<file path="src/rtl/echo_config_ctrl.sv">
// Echo run-time configuration sequencer: enable/attenuation ramping,
// delay-mode stepping with fade-out, delay-line zero sweep and fade-in.
module echo_config_ctrl #(
    parameter int ADDR_BITS    = 15,
    parameter int FADE_SAMPLES = 48,
    parameter int MUTE_SHIFT   = 7,
    parameter int DELAY0       = 2400,
    parameter int DELAY1       = 4800,
    parameter int DELAY2       = 9600,
    parameter int DELAY3       = 14400
) (
    input  logic                 clk,
    input  logic                 reset_n,
    input  logic                 step,
    input  logic                 sw_enable,
    input  logic                 sw_atten,
    input  logic                 new_sample_ready,
    output logic [ADDR_BITS-1:0] delay_samples,
    output logic [2:0]           atten_shift,
    output logic                 echo_enable,
    output logic                 clr_we,
    output logic [ADDR_BITS-1:0] clr_addr,
    output logic [1:0]           delay_mode,
    output logic                 busy
);

    localparam int CW = (FADE_SAMPLES > 1) ? $clog2(FADE_SAMPLES) : 1;
    localparam logic [CW-1:0]        CNT_MAX  = CW'(FADE_SAMPLES - 1);
    localparam logic [2:0]           MUTE     = 3'(MUTE_SHIFT);
    localparam logic [ADDR_BITS-1:0] ADDR_MAX = {ADDR_BITS{1'b1}};

    typedef enum logic [1:0] {
        IDLE,
        FADE_OUT,
        CLEAR
    } state_t;

    state_t                 r_state;
    logic [CW-1:0]          r_cnt;
    logic                   r_pend;
    logic [ADDR_BITS-1:0]   r_delay;
    logic [2:0]             r_atten;
    logic                   r_en;
    logic                   r_we;
    logic [ADDR_BITS-1:0]   r_addr;
    logic [1:0]             r_mode;
    logic                   r_busy;

    logic                   w_tick;
    logic [2:0]             w_target;
    logic [2:0]             w_ramp;
    logic [2:0]             w_up;
    logic [1:0]             w_mode_nx;

    function automatic logic [ADDR_BITS-1:0] f_delay(input logic [1:0] m);
        logic [ADDR_BITS-1:0] d;
        case (m)
            2'd0:    d = ADDR_BITS'(DELAY0);
            2'd1:    d = ADDR_BITS'(DELAY1);
            2'd2:    d = ADDR_BITS'(DELAY2);
            default: d = ADDR_BITS'(DELAY3);
        endcase
        return d;
    endfunction

    assign w_tick    = new_sample_ready && (r_cnt == CNT_MAX);
    assign w_target  = sw_enable ? (sw_atten ? 3'd2 : 3'd1) : MUTE;
    assign w_ramp    = (r_atten < w_target) ? r_atten + 3'd1 : r_atten - 3'd1;
    assign w_up      = r_atten + 3'd1;
    assign w_mode_nx = r_mode + 2'd1;

    // Controller FSM: owns every output register and the fade counter.
    always_ff @(posedge clk or negedge reset_n) begin
        if (!reset_n) begin
            r_state <= CLEAR;
            r_cnt   <= '0;
            r_pend  <= 1'b0;
            r_delay <= ADDR_BITS'(DELAY0);
            r_atten <= MUTE;
            r_en    <= 1'b0;
            r_we    <= 1'b0;
            r_addr  <= '0;
            r_mode  <= 2'd0;
            r_busy  <= 1'b1;
        end else begin
            case (r_state)
                IDLE: begin
                    if (r_pend || step) begin
                        r_state <= FADE_OUT;
                        r_busy  <= 1'b1;
                        r_cnt   <= '0;
                        r_pend  <= 1'b1;
                    end else begin
                        if (new_sample_ready)
                            r_cnt <= w_tick ? '0 : r_cnt + 1'b1;
                        if (w_tick && (r_atten != w_target)) begin
                            r_atten <= w_ramp;
                            r_en    <= (w_ramp != MUTE);
                        end
                    end
                end
                FADE_OUT: begin
                    r_pend <= r_pend | step;
                    if (r_atten == MUTE) begin
                        r_state <= CLEAR;
                        r_cnt   <= '0;
                        r_we    <= 1'b1;
                        r_addr  <= '0;
                    end else begin
                        if (new_sample_ready)
                            r_cnt <= w_tick ? '0 : r_cnt + 1'b1;
                        if (w_tick) begin
                            r_atten <= w_up;
                            r_en    <= (w_up != MUTE);
                        end
                    end
                end
                CLEAR: begin
                    r_cnt <= '0;
                    r_we  <= 1'b1;
                    if (r_we && (r_addr == ADDR_MAX)) begin
                        r_state <= IDLE;
                        r_busy  <= 1'b0;
                        r_we    <= 1'b0;
                        r_addr  <= '0;
                        r_pend  <= step;
                        if (r_pend) begin
                            r_mode  <= w_mode_nx;
                            r_delay <= f_delay(w_mode_nx);
                        end
                    end else begin
                        r_pend <= r_pend | step;
                        if (r_we)
                            r_addr <= r_addr + 1'b1;
                    end
                end
                default: begin
                    r_state <= CLEAR;
                    r_busy  <= 1'b1;
                    r_we    <= 1'b0;
                    r_addr  <= '0;
                end
            endcase
        end
    end

    assign delay_samples = r_delay;
    assign atten_shift   = r_atten;
    assign echo_enable   = r_en;
    assign clr_we        = r_we;
    assign clr_addr      = r_addr;
    assign delay_mode    = r_mode;
    assign busy          = r_busy;

endmodule

</file>
<file path="config.mk">
export PLATFORM = asap7
export DESIGN_NAME = echo_config_ctrl
export DESIGN_NICKNAME = d
export VERILOG_FILES = /design/src/rtl/echo_config_ctrl.sv
export SDC_FILE = /design/constraint.sdc
export NUM_CORES = 1
export LEC_CHECK = 0
export ABC_CLOCK_PERIOD_IN_PS = 220
export BUFFER_PORTS_ARGS = -buffer_cell BUFx2_ASAP7_75t_R
export CAP_MARGIN = 5
export CORE_ASPECT_RATIO = 0.6
export CORE_MARGIN = 1.2
export CORE_UTILIZATION = 51
export CORNER = BC
export DETAILED_ROUTE_END_ITERATION = 12
export PLACE_DENSITY = 0.77
export SLEW_MARGIN = 10
export SYNTH_ARGS = -nofsm -noshare
export SYNTH_HDL_FRONTEND = slang
export SYNTH_SLANG_ARGS = --single-unit
</file>
<file path="constraint.sdc">
# times in ps, capacitances in fF
create_clock -name clk -period 220 [get_ports clk]
set_input_delay 44 -clock clk [delete_from_list [all_inputs] [get_ports clk]]
set_output_delay 44 -clock clk [all_outputs]
set_load 2 [all_outputs]
</file>
# Word-level counts from Yosys, hierarchy flattened
# Cells that the tools add are included.
# totals
elab_cells	87
out_inout_bits	38
input_bits	6
ff_bits	47
# op_classes
n_eq_ne	18
bitwise	3
mux	35
order_cmp	1
addsub	5
reduce_logical	15
# op_table
cell	n
$mux 15	3
$pmux 15 s3	1
$pmux 14 s3	1
$mux 6	4
$mux 3	6
$pmux 6 s3	1
$add 15x1->15 const B	1
$eq 15x15->1 const B	1
$ne 2x2->1 const B	7
$reduce_and 3->1	4
$mux 1	9
$ne 3x3->1 const B	3
$pmux 1 s3	3
$mux 2	4
$add 6x1->6 const B	1
$eq 6x6->1 const B	1
$pmux 2 s3	1
$pmux 3 s2	1
$reduce_and 5->1	1
$eq 2x1->1 const B	2
$eq 2x2->1 const B	2
$logic_not 2->1	2
$reduce_and 2->1	2
$add 3x1->3 const B	1
12 further kinds	15

# Logic depth before layout (Yosys ltp)
# Gate-level depths: netlist (run 1).
# depth
depth_word	8
depth_mapped	6
ltp_nobuf	5

# Worst setup path before layout (run 1)
# Ideal clock, no wire load.
# synth_path
path_type	register to register
from	reg r_addr[4] (netlist: clr_addr[4])
to	reg r_delay[5] (netlist: delay_samples[5])
setup_ps	15.3
setup_slack_ps	-3.4
synth_period_minus_slack_ps	223.4
stages_incl_launch_ff	6
required_time_ps	204.7
n_path_buf	0
arrival_time_ps	208.1
path_cell_list	DFFASRHQNx1 -> OR5x1 -> OR4x2 -> OR3x2 -> OR3x4 -> OAI21x1
# synth_via
elab_chain_cells	3
# synth_rtl
item	line_no	rtl
start, declared	45	logic [ADDR_BITS-1:0] r_addr;
start signal, assigned	134	r_addr <= r_addr + 1'b1;
$eq 15x15->1	121	if (r_we && (r_addr == ADDR_MAX)) begin
$logic_and 1x1->1	121	
$reduce_and 3->1 (no line)	-	
end signal, assigned	78	r_delay <= ADDR_BITS'(DELAY0);
end signal, assigned	129	r_delay <= f_delay(w_mode_nx);
end, declared	41	logic [ADDR_BITS-1:0] r_delay;
# Every way passes these cells.
# A chain may end at the register's enable or synchronous reset.

# Final worst setup path (run 1)
# layout_path
from	reg r_addr[6] (netlist: clr_addr[6])
to	reg r_delay[5] (netlist: delay_samples[5])
# Same word-level chain as after synthesis.

==> results of run 1 <==
==> routing by layer <==
metal | up-vias | GRT usage (%) | part of all wire (%)
M7 | - | 0 | 0
M5 | 0 | 2.67 | 4.6
M4 | 32 | 2.30 | 13
M3 | 171 | 12.1 | 41
M2 | 1272 | 18.1 | 41
M1 | 870 | - | -
M6 | 0 | 0 | 0
==> where the power goes <==
group	switching [mW]	leakage [nW]	internal, mW	total, mW
logic	0.160	16.8	0.133	0.292
registers	0.0331	4.09	0.224	0.257
clock network	0.0900	0.902	0.123	0.213
total	0.283	21.8	0.479	0.762
==> how the worst min path moves through the flow <==
stage	from	to	slack, ps	depth (start not counted)
4_1_cts	reset_n	r_cnt[2]$_DFFE_PN0P_	18	1
6_report	reset_n	r_cnt[2]$_DFFE_PN0P_	14	1
5_1_grt	reset_n	r_cnt[2]$_DFFE_PN0P_	16	1
3_3_place_gp	delay_samples[10]$_DFFE_PN0P_	delay_samples[10]$_DFFE_PN0P_	38	1
3_5_place_dp	delay_samples[5]$_DFFE_PN1P_	delay_samples[5]$_DFFE_PN1P_	39	1
2_1_floorplan	reset_n	atten_shift[0]$_DFFE_PN1P_	18	0
==> cells in the final DEF (no fill, tap or decap), types with 3 or more instances in the layout <==
cell type	count
OR4x2_ASAP7_75t_R	3
AND3x1_ASAP7_75t_R	16
XNOR2x2_ASAP7_75t_R	9
OR4x1_ASAP7_75t_R	5
OR3x1_ASAP7_75t_R	10
NAND2x1_ASAP7_75t_R	15
OAI21x1_ASAP7_75t_R	9
AND2x2_ASAP7_75t_R	9
OR2x2_ASAP7_75t_R	5
OR5x1_ASAP7_75t_R	5
BUFx2_ASAP7_75t_R	42
AOI21x1_ASAP7_75t_R	3
NOR2x1_ASAP7_75t_R	6
TIELOx1_ASAP7_75t_R	6
INVx1_ASAP7_75t_R	38
TIEHIx1_ASAP7_75t_R	39
DFFASRHQNx1_ASAP7_75t_R	39
AO21x1_ASAP7_75t_R	6
BUFx12_ASAP7_75t_R	3
BUFx3_ASAP7_75t_R	22
OA21x2_ASAP7_75t_R	16
==> flip-flops by register name, summed over array words and instances (netlist names) <==
register       cells
r_cnt              6
clr_we             1
r_state            2
busy               1
delay_samples      9
r_pend             1
atten_shift        3
clr_addr          15
echo_enable        1
==> worst max-delay path: cells and delay by family (launching register included) <==
family / cells / cell delay [ps]
AO/OA/AOI/OAI: 1 / 6
flip-flops: 1 / 47
AND/OR/NAND/NOR: 4 / 137
==> cell families after synthesis <==
| kind of cell | share of synthesized area (%) |
|---|---|
| flip-flops | 47.1 |
| buffers and inverters | 8.36 |
| AND/OR/NAND/NOR | 25.2 |
| XOR/XNOR | 5.11 |
| AO/OA/AOI/OAI | 13.9 |
| other | 0.279 |
==> synthesized netlist by cell type (2+ instances only) <==
| cell type | instances | area (um^2) |
|---|---|---|
| OR4x2_ASAP7_75t_R | 3 | 0.350 |
| DFFASRHQNx1_ASAP7_75t_R | 39 | 14.8 |
| NAND2x1_ASAP7_75t_R | 15 | 1.31 |
| NOR2x1_ASAP7_75t_R | 6 | 0.525 |
| OR3x1_ASAP7_75t_R | 10 | 0.875 |
| OAI21x1_ASAP7_75t_R | 9 | 1.05 |
| XNOR2x2_ASAP7_75t_R | 9 | 1.44 |
| INVx1_ASAP7_75t_R | 38 | 1.66 |
| OR5x1_ASAP7_75t_R | 5 | 0.583 |
| AO21x1_ASAP7_75t_R | 6 | 0.525 |
| OR4x1_ASAP7_75t_R | 5 | 0.510 |
| OA21x2_ASAP7_75t_R | 16 | 1.63 |
| OR3x2_ASAP7_75t_R | 2 | 0.204 |
| BUFx2_ASAP7_75t_R | 12 | 0.875 |
| OR3x4_ASAP7_75t_R | 2 | 0.262 |
| OR2x2_ASAP7_75t_R | 5 | 0.437 |
| AND2x2_ASAP7_75t_R | 9 | 0.787 |
| AOI21x1_ASAP7_75t_R | 3 | 0.350 |
| AND3x1_ASAP7_75t_R | 16 | 1.40 |
==> final cells by class <==
type / instances / area share [%]
clock buffer: 8 / 2.71
inverter: 38 / 4.24
multi-input combinational: 131 / 35.4
sequential: 39 / 37.7
tap: 42 / 3.12
tie: 45 / 5.02
timing repair buffer: 59 / 11.8
==> results.rst, run 1 <==
.. list-table::
   :header-rows: 1

   * - Metric
     - Value
   * - Die area
     - 106 um^2
   * - Post-Synthesis Mean Instance Area
     - 0.141 um^2
   * - Clock latency on the worst-skew pair
     - 40 ps
   * - Number of synthesized register bits
     - 39
   * - Length of routed wiring on M2
     - 237 um
   * - Capturing point of the worst reg2reg path
     - delay_samples[5]$_DFFE_PN1P_
   * - Num ports
     - 44
   * - Routability Congestion
     - 0.561
   * - Total count of hold-check failures in the final report
     - 0
   * - Total wire length after detailed routing
     - 581 um
   * - Cell area after synthesis
     - 31.4 um^2
   * - Unrepaired setup endpoints after global routing
     - no
   * - Clock sink total
     - 39
   * - Final cell count without fillers
     - 362
   * - Leftover overflow at the end of global routing
     - 0
   * - Ordered cell list for the critical path
     - OR5x1, OR4x2, OR3x2, OR3x4, OAI21x1
   * - Min Tclk post-route
     - 205 ps
   * - Crit path max-delay cell type
     - DFFASRHQNx1_ASAP7_75t_R
   * - Number of instances resized during post-cts repair
     - 0
   * - Highest cell delay on the worst timing path
     - 47 ps
   * - IO buf count
     - 37
   * - Count of cells along the worst register-to-register path
     - 5
   * - Global-route wire length before repair
     - 963 um
   * - Via count of the first global-routing pass
     - 2,114
   * - Utilization after layout
     - 68.8%
   * - Cell row count
     - 21
   * - Die outline width
     - 12.5 um
   * - Root Buffer Master
     - BUFx2_ASAP7_75t_R
   * - Antenna diode count
     - 0
   * - Maximum clock skew at final layout
     - 4.76 ps
   * - CTS buffer count
     - 5
   * - FFs w/ async S/R, synth
     - 100%
   * - Worst setup slack for register-to-register paths
     - 15 ps
   * - Area used by multi-input combinational logic
     - 13.9 um^2
   * - Critical path class
     - flip-flop to flip-flop
   * - Fraction of final layout cells sized beyond drive strength 1
     - 36.9%
   * - Share of the yosys chip area belonging to registers
     - 47.1%
   * - Via count normalized by instance count
     - 6.48
   * - Per-cell routed wire length
     - 1.60 um
   * - Number of pins exceeding their max-slew limit in the final report
     - 0
   * - Gate count after technology mapping
     - 223
   * - Yosys warns
     - 1
   * - Dpl cells
     - 354
   * - Area overhead of the layout relative to synthesis
     - 25.0%
   * - M3 routed WL
     - 239 um
   * - GRT Util Overall
     - 7.10%
   * - Worst-case hold slack
     - 13.8 ps
   * - PnR worst setup slack
     - 15.3 ps
   * - Worst endpoint data arrival time
     - 231 ps
   * - Number of violations of the max-capacitance limit
     - 0
   * - Total of hold buffers inserted after clock tree synthesis
     - 0
   * - Overall power consumption
     - 0.762 mW
   * - Top_reg_cell synth
     - DFFASRHQNx1_ASAP7_75t_R
   * - Cell area after placement
     - 38.1 um^2
   * - Ratio of total power to cell area
     - 19,400 nW/um^2
   * - Data required time at the worst endpoint
     - 247 ps
   * - Initial core utilization
     - 55.1%
   * - Hold/Removal Path Class
     - primary input to asynchronous set/reset pin
   * - M4 wire length
     - 77 um
   * - Post-detail-place hpwl
     - 459 um
   * - Count of fill cells added during filler insertion
     - 330
   * - CTS tree
     - done
   * - Final worst-path cycle share
     - 93.1%
   * - Vertical extent of the die
     - 8.48 um
   * - Iteration count of the initial detailed-routing pass
     - 2
   * - Setup-violating endpoint count in the final report
     - 0
   * - Outcome
     - completed
   * - Post-placement setup slack
     - 21.0 ps
   * - Number of DRC violations after detailed-routing iteration 0
     - 57
   * - Transition at the pin with the smallest max-transition slack
     - 118 ps
   * - Worst Setup Start Kind
     - flip-flop
   * - Maximum number of pins on one net before global-route repair
     - 30
   * - Maximum operating frequency
     - 4880 MHz
   * - P_leak
     - 21.8 nW
   * - Clock H-tree levels
     - 2
   * - Setup bufs post-CTS
     - 0
   * - Final #Nets
     - 325
   * - Via count
     - 2,345
   * - Clock slew at the register clock pins of the worst setup and hold paths
     - 28 ps
   * - Crit-path max FO
     - 5
   * - Number of library cell types mapped by synthesis
     - 32
   * - Critical Path Source
     - clr_addr[6]$_DFFE_PN0P_
   * - Final TNS setup
     - 0 ps
   * - Clock Path Buffers
     - 2
   * - Worst Setup End Kind
     - flip-flop
   * - FF-to-FF Start
     - clr_addr[6]$_DFFE_PN0P_
   * - DRC violation count after routing
     - 0
   * - Post-layout instance area
     - 39.2 um^2
   * - VDD IR-drop max
     - 0.00776 V
   * - Antenna viol nets, final
     - 0
   * - Headroom to the max-slew limit
     - 63.3%
   * - Capture point of the critical path
     - delay_samples[5]$_DFFE_PN1P_
   * - FF+latch area
     - 14.8 um^2
   * - Core outline area
     - 56.9 um^2
(Power assumes the default switching activity.)
==> inputs of run 2 (changes only) <==
CELL_PAD_IN_SITES_DETAIL_PLACEMENT = 1   (was unset)
CELL_PAD_IN_SITES_GLOBAL_PLACEMENT = 2   (was unset)
CORE_UTILIZATION = 33   (was 51)
PLACE_DENSITY = unset   (was 0.77)
PLACE_DENSITY_LB_ADDON = 0.3   (was unset)
==> run 2 against run 1 <==
  * Routed wire length grew 15%
  * Via count down 2.5%
  * Sequential share of layout area is 0.43 points lower
  * Power fell by 0.70%
  * Critical path type unchanged
  * Largest power group unchanged
==> results.rst, run 2 (same netlist as run 1, synthesis figures left out) <==
.. list-table::
   :header-rows: 1

   * - Metric
     - Value
   * - Outcome
     - completed
   * - Worst Setup Start Kind
     - flip-flop
   * - Core outline area
     - 91.3 um^2 (+60%)
   * - Final cell count without fillers
     - 376 (+3.9%)
   * - Total of hold buffers inserted after clock tree synthesis
     - 0 (unchanged)
   * - Crit path max-delay cell type
     - DFFASRHQNx1_ASAP7_75t_R
   * - Max reg flops
     - 15 (unchanged)
   * - Leftover overflow at the end of global routing
     - 0 (unchanged)
   * - Overall power consumption
     - 0.756 mW (-0.70%)
   * - Worst Setup End Kind
     - flip-flop
   * - Final #Nets
     - 327 (+0.62%)
   * - Antenna viol nets, final
     - 0 (unchanged)
   * - Maximum number of pins on one net before global-route repair
     - 29 (-3.3%)
   * - Hold/Removal Path Class
     - primary input to asynchronous set/reset pin
   * - Die outline width
     - 15.0 um (+20%)
   * - Setup bufs post-CTS
     - 0 (unchanged)
   * - Transition at the pin with the smallest max-transition slack
     - 110 ps (-7.55 ps)
   * - Vertical extent of the die
     - 9.95 um (+17%)
   * - Crit-path max FO
     - 8 (+3)
   * - Critical path class
     - flip-flop to flip-flop
   * - Via count
     - 2,286 (-2.5%)
   * - Global-route wire length before repair
     - 1.11 mm (+15%)
   * - Antenna diode count
     - 0 (unchanged)
   * - Area overhead of the layout relative to synthesis
     - 26.4%
   * - Routability Congestion
     - 0.537 (-4.2%)
   * - Via count of the first global-routing pass
     - 2,146 (+1.5%)
   * - Number of pins exceeding their max-slew limit in the final report
     - 0 (unchanged)
   * - Iteration count of the initial detailed-routing pass
     - 2 (unchanged)
   * - Cell row count
     - 27 (+29%)
   * - Clock sink total
     - 39 (unchanged)
   * - Number of instances resized during post-cts repair
     - 0 (unchanged)
   * - Maximum operating frequency
     - 4900 MHz (+0.39%)
   * - Ordered cell list for the critical path
     - OR5x1, OR4x2, BUFx3, NOR3x2, BUFx3, OA21x2
   * - DRC violation count after routing
     - 0 (unchanged)
   * - Worst endpoint data arrival time
     - 234 ps (+2 ps)
   * - Clock H-tree levels
     - 2 (unchanged)
   * - Unrepaired setup endpoints after global routing
     - no
   * - Total count of hold-check failures in the final report
     - 0 (unchanged)
   * - Final worst-path cycle share
     - 92.7% (-0.36 points)
   * - Dpl cells
     - 368 (+4.0%)
   * - Total wire length after detailed routing
     - 671 um (+15%)
   * - Post-detail-place hpwl
     - 539 um (+17%)
   * - Setup-violating endpoint count in the final report
     - 0 (unchanged)
   * - Die area
     - 149 um^2 (+41%)
   * - Root Buffer Master
     - BUFx4_ASAP7_75t_R
   * - M4 wire length
     - 37 um (-52%)
   * - Num ports
     - 44 (unchanged)
   * - Highest cell delay on the worst timing path
     - 46 ps (about the same)
   * - Ratio of total power to cell area
     - 19,100 nW/um^2 (-1.8%)
   * - M3 routed WL
     - 270 um (+13%)
   * - Number of DRC violations after detailed-routing iteration 0
     - 45 (-21%)
   * - VDD IR-drop max
     - 0.00393 V (-49%)
   * - Number of violations of the max-capacitance limit
     - 0 (unchanged)
   * - Clock latency on the worst-skew pair
     - 42 ps (+2 ps)
   * - CTS buffer count
     - 5 (unchanged)
   * - Fraction of final layout cells sized beyond drive strength 1
     - 37.3% (+0.39 points)
   * - Maximum clock skew at final layout
     - 2.54 ps (-2.22 ps)
   * - IO buf count
     - 37 (unchanged)
   * - Clock slew at the register clock pins of the worst setup and hold paths
     - 18 ps (-10 ps)
   * - Min Tclk post-route
     - 204 ps (-0.786 ps)
   * - GRT Util Overall
     - 5.88% (-1.2 points)
   * - P_leak
     - 21.9 nW (+0.77%)
   * - Per-cell routed wire length
     - 1.78 um (+11%)
   * - Data required time at the worst endpoint
     - 250 ps (+3 ps)
   * - Count of fill cells added during filler insertion
     - 622 (+88%)
   * - Most used cells in the layout excluding fill and tap cells
     - DFFASRHQNx1_ASAP7_75t_R (39), TIEHIx1_ASAP7_75t_R (39), INVx1_ASAP7_75t_R (38)
   * - Family of cells with the greatest summed delay on the critical path
     - simple AND/OR/NAND/NOR gates
   * - Clock Path Buffers
     - 2 (unchanged)
   * - Critical path buffer and inverter count
     - 2 (+2)
   * - Most frequent cell on the critical path
     - BUFx3_ASAP7_75t_R
   * - Length of routed wiring on M2
     - 331 um (+40%)
   * - Headroom to the max-slew limit
     - 65.6% (+2.4 points)
   * - Via count normalized by instance count
     - 6.08 (-6.1%)
   * - CTS tree
     - done
   * - Utilization after layout
     - 43.4% (-25 points)
   * - Initial core utilization
     - 34.4% (-21 points)
## run 2: path summary, 6_finish.rpt
path | from | depth (start not counted) | slack [ps] | endpoint
setup reg to reg | clr_addr[6]$_DFFE_PN0P_ | 6 | 16 | delay_samples[11]$_DFFE_PN1P_
max in group asynchronous | reset_n | 2 | 140 | clr_we$_DFFE_PN0P_
hold reg to reg | delay_samples[10]$_DFFE_PN0P_ | 1 | 39 | delay_samples[10]$_DFFE_PN0P_
min in group clk | new_sample_ready | 4 | 26 | r_cnt[0]$_DFFE_PN0P_
hold / removal | reset_n | 1 | 16 | clr_addr[6]$_DFFE_PN0P_
setup / recovery | clr_addr[6]$_DFFE_PN0P_ | 6 | 16 | delay_samples[11]$_DFFE_PN1P_
## run 2: metrics by stage
stage                     hold slack, ps  cell area [um^2]  TNS (ps)  setup slack (ps)
final                               16.1              39.7         0              16.1
after floorplan                     18.2              33.3     -2.95             -2.95
after detailed placement            38.8              38.7         0              19.8
after CTS                           16.4              39.7         0              16.7
after global placement              39.2              38.7         0              19.5
after global routing                17.3              39.7         0              9.63
## run 2: layer usage
layer | global-route usage, % | share of wire, % | up-vias
M1 | - | - | 874
M2 | 15.8 | 49 | 1271
M3 | 9.16 | 40 | 109
M4 | 1.63 | 5.5 | 32
M5 | 2.38 | 4.5 | 0
M6 | 0 | 0 | 0
M7 | 0 | 0 | -
## run 2: area by class of cell
class                   count  area (um^2)  share of cell area, %
flip-flops and latches     39         14.8                   37.3
clock buffers               7        0.919                   2.32
well taps                  54         1.57                   3.97
tie cells                  45         1.97                   4.96
clock inverters             1       0.0729                  0.184
multi-input cells         131         13.9                   35.0
inverters                  38         1.66                   4.19
repair buffers             61         4.80                   12.1
## run 2: power breakdown
group	switching, mW	internal [mW]	total (mW)
Sequential	0.0322	0.224	0.256
Combinational	0.165	0.135	0.300
Clock	0.0921	0.108	0.200
